## src/rtl/shift_ctrl_pkg.sv

```systemverilog
// -----------------------------------------------------------------------------
// shift_ctrl_pkg
// Shared types and constants for the shift arbiter controller.
//   state_e     : controller FSM states (idle, shifting a frame, inter-frame gap)
//   REQ_ID_0/1  : requester identifiers carried with each frame
//   GAP_CNT_W   : width of the inter-frame gap counter (gap length 0..15)
//   cnt_width() : width of a counter that must hold the values 0..width
// -----------------------------------------------------------------------------
package shift_ctrl_pkg;

    typedef enum logic [1:0] {
        ST_IDLE  = 2'd0,
        ST_SHIFT = 2'd1,
        ST_GAP   = 2'd2
    } state_e;

    localparam logic REQ_ID_0 = 1'b0;
    localparam logic REQ_ID_1 = 1'b1;

    localparam int GAP_CNT_W = 4;

    // Bits needed to count from 0 up to and including width.
    function automatic int cnt_width(input int width);
        return $clog2(width + 1);
    endfunction

endpackage

```

## src/rtl/shift_arbiter_ctrl_rr_arb2.sv

```systemverilog
// -----------------------------------------------------------------------------
// rr_arb2
// Two-requester round-robin arbiter. The grant is combinational; the
// last-grant pointer only moves when the caller reports an accepted transfer.
// Ports:
//   clk, reset  : clock, synchronous active-high reset
//   req0_i/1_i  : request lines
//   en_i        : grants may only be issued while enabled
//   accept_i    : a granted transfer completed this cycle (pointer update)
//   gnt0_o/1_o  : one-hot grant, qualified by en_i
//   gnt_id_o    : id of the requester that would be granted
// -----------------------------------------------------------------------------
module rr_arb2
    import shift_ctrl_pkg::*;
(
    input  logic clk,
    input  logic reset,
    input  logic req0_i,
    input  logic req1_i,
    input  logic en_i,
    input  logic accept_i,
    output logic gnt0_o,
    output logic gnt1_o,
    output logic gnt_id_o
);

    logic last_q;
    logic gnt_id_s;

    // Pick the winner: a lone requester always wins; on contention the one
    // not granted last time wins. Reset value of last_q makes req0 win first.
    always_comb begin
        gnt_id_s = REQ_ID_0;
        if (req0_i && req1_i) begin
            gnt_id_s = (last_q == REQ_ID_1) ? REQ_ID_0 : REQ_ID_1;
        end else if (req1_i) begin
            gnt_id_s = REQ_ID_1;
        end else begin
            gnt_id_s = REQ_ID_0;
        end
    end

    assign gnt0_o   = en_i && req0_i && (gnt_id_s == REQ_ID_0);
    assign gnt1_o   = en_i && req1_i && (gnt_id_s == REQ_ID_1);
    assign gnt_id_o = gnt_id_s;

    // Last-grant pointer, moved only on an accepted transfer.
    always_ff @(posedge clk) begin
        if (reset) begin
            last_q <= REQ_ID_1;
        end else if (accept_i) begin
            last_q <= gnt_id_s;
        end else begin
            last_q <= last_q;
        end
    end

endmodule

```

## src/rtl/shift_arbiter_ctrl.sv

```systemverilog
// -----------------------------------------------------------------------------
// shift_arbiter_ctrl
// Shares one serial shift channel between two parallel-word requesters.
// The granted word is shifted out MSB-first while `frame` is high; the bits
// seen on serial_in during the same frame are collected and returned as a
// one-cycle parallel response tagged with the owning requester.
// Ports:
//   clk, reset             : clock, synchronous active-high reset
//   reqN_valid/data/ready  : parallel request handshake (ready is combinational)
//   serial_out, frame      : registered serial transmit bit and frame strobe
//   serial_in              : receive bit, sampled while frame is high
//   rsp_valid/data/id      : registered response, data/id held until next one
//   busy                   : controller is not idle
// -----------------------------------------------------------------------------
module shift_arbiter_ctrl
    import shift_ctrl_pkg::*;
#(
    parameter int WIDTH = 4,
    parameter int GAP   = 1
) (
    input  logic             clk,
    input  logic             reset,
    input  logic             req0_valid,
    input  logic [WIDTH-1:0] req0_data,
    output logic             req0_ready,
    input  logic             req1_valid,
    input  logic [WIDTH-1:0] req1_data,
    output logic             req1_ready,
    output logic             serial_out,
    output logic             frame,
    input  logic             serial_in,
    output logic             rsp_valid,
    output logic [WIDTH-1:0] rsp_data,
    output logic             rsp_id,
    output logic             busy
);

    localparam int CNT_W = cnt_width(WIDTH);

    state_e                 state_q, state_d;
    logic [CNT_W-1:0]       bit_cnt_q, bit_cnt_d;
    logic [GAP_CNT_W-1:0]   gap_cnt_q, gap_cnt_d;
    logic [WIDTH-1:0]       tx_q, tx_d;
    logic [WIDTH-1:0]       rx_q, rx_d;
    logic [WIDTH-1:0]       rsp_data_q, rsp_data_d;
    logic                   id_q, id_d;
    logic                   serial_out_q, serial_out_d;
    logic                   frame_q, frame_d;
    logic                   rsp_valid_q, rsp_valid_d;
    logic                   rsp_id_q, rsp_id_d;

    logic                   arb_en_s;
    logic                   gnt0_s, gnt1_s, gnt_id_s;
    logic                   accept_s;
    logic                   last_bit_s;
    logic                   gap_done_s;
    logic [WIDTH-1:0]       sel_data_s;

    assign arb_en_s   = (state_q == ST_IDLE);
    assign accept_s   = gnt0_s || gnt1_s;
    assign sel_data_s = (gnt_id_s == REQ_ID_1) ? req1_data : req0_data;
    assign last_bit_s = (bit_cnt_q == CNT_W'(WIDTH - 1));
    // Only meaningful when GAP >= 1; the gap state is unreachable otherwise.
    assign gap_done_s = (gap_cnt_q == GAP_CNT_W'(GAP - 1));

    rr_arb2 u_arb (
        .clk      (clk),
        .reset    (reset),
        .req0_i   (req0_valid),
        .req1_i   (req1_valid),
        .en_i     (arb_en_s),
        .accept_i (accept_s),
        .gnt0_o   (gnt0_s),
        .gnt1_o   (gnt1_s),
        .gnt_id_o (gnt_id_s)
    );

    // FSM state register.
    always_ff @(posedge clk) begin
        if (reset) begin
            state_q <= ST_IDLE;
        end else begin
            state_q <= state_d;
        end
    end

    // FSM next-state logic.
    always_comb begin
        state_d = state_q;
        case (state_q)
            ST_IDLE: begin
                if (accept_s) begin
                    state_d = ST_SHIFT;
                end else begin
                    state_d = ST_IDLE;
                end
            end
            ST_SHIFT: begin
                if (last_bit_s) begin
                    state_d = (GAP == 0) ? ST_IDLE : ST_GAP;
                end else begin
                    state_d = ST_SHIFT;
                end
            end
            ST_GAP: begin
                if (gap_done_s) begin
                    state_d = ST_IDLE;
                end else begin
                    state_d = ST_GAP;
                end
            end
            default: state_d = ST_IDLE;
        endcase
    end

    // FSM outputs: handshake readies and next values of the datapath/output
    // registers. serial_out/frame are computed one cycle ahead so that the
    // registered outputs line up with the bit being shifted.
    always_comb begin
        req0_ready   = gnt0_s;
        req1_ready   = gnt1_s;
        tx_d         = tx_q;
        rx_d         = rx_q;
        bit_cnt_d    = bit_cnt_q;
        gap_cnt_d    = gap_cnt_q;
        id_d         = id_q;
        serial_out_d = 1'b0;
        frame_d      = 1'b0;
        rsp_valid_d  = 1'b0;
        rsp_data_d   = rsp_data_q;
        rsp_id_d     = rsp_id_q;
        case (state_q)
            ST_IDLE: begin
                if (accept_s) begin
                    // MSB goes straight to the output register; the rest waits in tx.
                    serial_out_d = sel_data_s[WIDTH-1];
                    tx_d         = sel_data_s << 1;
                    frame_d      = 1'b1;
                    id_d         = gnt_id_s;
                    bit_cnt_d    = '0;
                    rx_d         = '0;
                end else begin
                    tx_d = tx_q;
                end
            end
            ST_SHIFT: begin
                rx_d      = (rx_q << 1) | {{(WIDTH-1){1'b0}}, serial_in};
                bit_cnt_d = bit_cnt_q + CNT_W'(1);
                if (last_bit_s) begin
                    // Final bit captured this cycle: publish response next cycle.
                    rsp_valid_d = 1'b1;
                    rsp_data_d  = rx_d;
                    rsp_id_d    = id_q;
                    gap_cnt_d   = '0;
                end else begin
                    serial_out_d = tx_q[WIDTH-1];
                    tx_d         = tx_q << 1;
                    frame_d      = 1'b1;
                end
            end
            ST_GAP: begin
                gap_cnt_d = gap_cnt_q + GAP_CNT_W'(1);
            end
            default: begin
                gap_cnt_d = '0;
            end
        endcase
    end

    // Datapath and registered outputs.
    always_ff @(posedge clk) begin
        if (reset) begin
            tx_q         <= '0;
            rx_q         <= '0;
            bit_cnt_q    <= '0;
            gap_cnt_q    <= '0;
            id_q         <= REQ_ID_0;
            serial_out_q <= 1'b0;
            frame_q      <= 1'b0;
            rsp_valid_q  <= 1'b0;
            rsp_data_q   <= '0;
            rsp_id_q     <= REQ_ID_0;
        end else begin
            tx_q         <= tx_d;
            rx_q         <= rx_d;
            bit_cnt_q    <= bit_cnt_d;
            gap_cnt_q    <= gap_cnt_d;
            id_q         <= id_d;
            serial_out_q <= serial_out_d;
            frame_q      <= frame_d;
            rsp_valid_q  <= rsp_valid_d;
            rsp_data_q   <= rsp_data_d;
            rsp_id_q     <= rsp_id_d;
        end
    end

    assign serial_out = serial_out_q;
    assign frame      = frame_q;
    assign rsp_valid  = rsp_valid_q;
    assign rsp_data   = rsp_data_q;
    assign rsp_id     = rsp_id_q;
    assign busy       = (state_q != ST_IDLE);

endmodule

```

## config.mk

```make
export PLATFORM = ihp-sg13g2
export DESIGN_NAME = shift_arbiter_ctrl
export DESIGN_NICKNAME = d
export VERILOG_FILES = /design/src/rtl/shift_ctrl_pkg.sv /design/src/rtl/shift_arbiter_ctrl_rr_arb2.sv /design/src/rtl/shift_arbiter_ctrl.sv
export SDC_FILE = /design/constraint.sdc
export NUM_CORES = 1
export LEC_CHECK = 0
export ABC_AREA = 1
export BUFFER_PORTS_ARGS = -buffer_cell sg13g2_buf_2
export CAP_MARGIN = 5
export CORE_MARGIN = 25
export CORE_UTILIZATION = 40
export CTS_BUF_LIST = sg13g2_buf_4
export DETAILED_ROUTE_END_ITERATION = 7
export PLACE_DENSITY_LB_ADDON = 0.05
export REMOVE_ABC_BUFFERS = 1
export SYNTH_ARGS = -nofsm -noshare
export SYNTH_HDL_FRONTEND = slang
export SYNTH_SLANG_ARGS = --single-unit
```

## constraint.sdc

```tcl
create_clock -name clk -period 0.9 [get_ports clk]
set_input_delay 0.135 -clock clk [delete_from_list [all_inputs] [get_ports clk]]
set_output_delay 0.135 -clock clk [all_outputs]
set_load 0.02 [all_outputs]
```

==> qor.yml <==
cells_and_area:
  layout-drive-gt1-share: 0.282
  fin_cells: 238
  nets: 250
  fillers: 321
  multi_input_area_um2: 880
  syn_to_final_growth_pct: 37.2
  diodes: 0
  regArea_um2: 1240
power_and_ir_drop:
  p_comb_frac: 0.133
  p_leak_nw: 150
  powerDensity_nw_per_um2: 756
  power.share.switching: 0.185
  net-switching-power_w: 0.000435
  p_int_w: 0.00191
  irDropWorstVdd_mv: 10.5
  power.share.clock: 0.199
  power_frac_seq: 0.669
grt:
  gr-total-overflow: 0
  grtUsageTotal: 0.0413
  grt_pass1_wl_um: 7290
  grt_pass1_vias: 1235
  grt_max_degree: 8
  antenna_found_initial: 0
job:
  drv_cap: 0
critical_path:
  required_ns: 0.97
  end_kind: "flip-flop"
  worst_ep_arrival_time_ns: 1.00
  worstSetupStartpointType: "flip-flop"
  crit_slowest_cell: "dfrbpq_2"
  crit_chain: "inv_4 -> nor2_2 -> inv_4 -> nor2_2 -> buf_1 -> o21ai_1 -> a21oi_1"
  critical_path_class: "flip-flop to flip-flop"
  crit_path_max_fanout: 5
  max_stage_delay_ns: 0.22
synthesis:
  synth_cells: 154
  yosysTopAreaCell: "dfrbpq_1"
  synth_area_per_cell_um2: 14.7
  mappedNetlistArea_um2: 2260
  ys_seq_elements: 25
  synth_ff_type: "dfrbpq_1"
  yosysSeqAreaShare: 0.541
  yosysUniqueCellTypes: 19
  yosys_warnings: 1
  synth_top_cell_area_share: 0.541
  synth_area_leaders: "dfrbpq_1 54%, nand2_1 8.0%, nand3_1 8.0%, a21oi_1 6.8%, inv_1 6.0%"
  synthTopCellsByCount: "25 x dfrbpq_1, 25 x inv_1, 25 x nand2_1"
sta:
  setup_violations: 6
  fin_ws_ns: -0.0343
  finalHoldViolations: 0
  worst_pin_slew_ns: 0.186
  fmax_mhz: 1070
  post-route-period-util: 1.04
  max_slew_margin: 0.926
  drv_fanout: 0
  grt_setup_unrepaired: "yes"
  slew_violations: 0
  clock_skew_ns: 0.00708
  min_period_ns: 0.934
cts:
  cts_tree: "done"
  htreeDepth: 2
  cts_sinks: 25
  cts-root-buf: "buf_4"
  clkSlewWorstSetupHoldPaths_ns: 0.05
  cts_buffer_depth: 2
  clock_latency_ns: 0.19
  cts_buffers: 5
route:
  num_vias: 1186
  dr.pass1.iters: 4
  metal3_length_um: 2020
  top_layer: "Metal4"
  ant_nets: 0
  routed_wl_um: 4610
  vias_per_cell: 4.98
  drtIter0Drc: 42
  drc: 0
  wl_per_cell_um: 19.4
  dr_wl_metal4_um: 55
  wl_metal2_um: 2540
worst_hold_path:
  hp-class: "input pin to flip-flop"
place:
  dp_slack_ns: -0.0242
  portBuffers: 23
  dpl.hpwl_um: 3670
  dp_cells: 222
  place.gp.congestion: 0.510
floorplan:
  start_util: 0.424
  die_area_um2: 15700
  dieWidth_um: 125
  rows: 19
  num_tap_cells: 0
  top_level_ports: 24
  die_h_um: 125
  core-area_um2: 5340
outcome:
  violations: "setup timing"
  status: "finished with violations"
==> layout make-up <==
type                    count  area share
repair buffers             54       0.177
tie cells                  25      0.0584
clock buffers               5      0.0234
multi-input cells          98       0.283
clock inverters             3     0.00526
flip-flops and latches     25       0.398
inverters                  28      0.0549
==> layer usage <==
layer | vias up | global-route usage
Metal5 | - | 0
Metal4 | 0 | 0.000591
Metal3 | 14 | 0.0654
Metal2 | 513 | 0.104
Metal1 | 659 | -
==> critical path: cells and delay by family, from the launching register on <==
kind | cells | cell delay (ns)
AO/OA/AOI/OAI | 2 | 0.14
buffers and inverters | 3 | 0.20
flip-flops | 1 | 0.22
AND/OR/NAND/NOR | 2 | 0.24
==> through the flow <==
stage / utilization / hold slack, ns / total power [W] / area [um2] / TNS (ns)
2_1_floorplan: - / 0.188 / 0.00172 / 2420 / -1.28
3_3_place_gp: 0.525 / 0.273 / 0.00183 / 2800 / 0
3_5_place_dp: 0.525 / 0.283 / 0.00184 / 2800 / -0.0459
4_1_cts: 0.562 / 0.141 / 0.00233 / 3000 / -0.0526
5_1_grt: 0.581 / 0.143 / 0.00244 / 3110 / -1.04
6_report: 0.581 / 0.140 / 0.00235 / 3110 / -0.101
==> power groups by stage <==
stage / clock (W) / combinational (W) / sequential (W)
after floorplan: 0 / 0.000135 / 0.00159
after global placement: 0 / 0.000247 / 0.00158
after detailed placement: 0 / 0.000250 / 0.00159
after CTS: 0.000480 / 0.000280 / 0.00157
after global routing: 0.000529 / 0.000347 / 0.00157
final: 0.000466 / 0.000312 / 0.00157
==> timing repair <==
action | CTS | global route
setup buffers | 4 | 4
pin swaps | 5 | 7
gates resized for setup | 16 | 17
hold buffers | 0 | 0
setup endpoints to repair | 12 | 23
==> sequential cells by signal, indices dropped and copies added, names as in the netlist <==
register / flops
rsp_id: 1
rsp_data: 4
rx_q: 3
tx_q: 3
state_q: 2
u_arb.last_q: 1
frame: 1
gap_cnt_q: 4
bit_cnt_q: 3
serial_out: 1
id_q: 1
rsp_valid: 1
==> worst paths after layout <==
path                  end  cells past startpoint  slack (ns)    startpoint
min reg2reg  gap_cnt_q[3]                      2        0.29  gap_cnt_q[3]
max reg2reg   rsp_data[3]                      7       -0.03    state_q[0]
min           rsp_data[0]                      3        0.14     serial_in
max           rsp_data[3]                      7       -0.03    state_q[0]
==> layout by cell type (no fill, tap or decap), drive strengths merged <==
master / synthesis / final
buf: 2 / 59
inv: 28 / 31
nand2: 28 / 28
tiehi: 1 / 25
dfrbpq: 25 / 25
nand3: 20 / 20
a21oi: 17 / 17
o21ai: 13 / 13
nor2: 11 / 11
nor2b: 4 / 4
nor3: 2 / 2
a21o: 1 / 1
or2: 1 / 1
a22oi: 1 / 1
==> cell families (layout without fill, tap and decap cells) <==
logic type,count (synthesis),count (layout),synth area share
AO/OA/AOI/OAI,32,32,0.131
AND/OR/NAND/NOR,66,66,0.243
other,1,25,0.00321
buffers and inverters,30,90,0.0825
flip-flops,25,25,0.541
No activity file was read; power rests on OpenSTA's default activity.
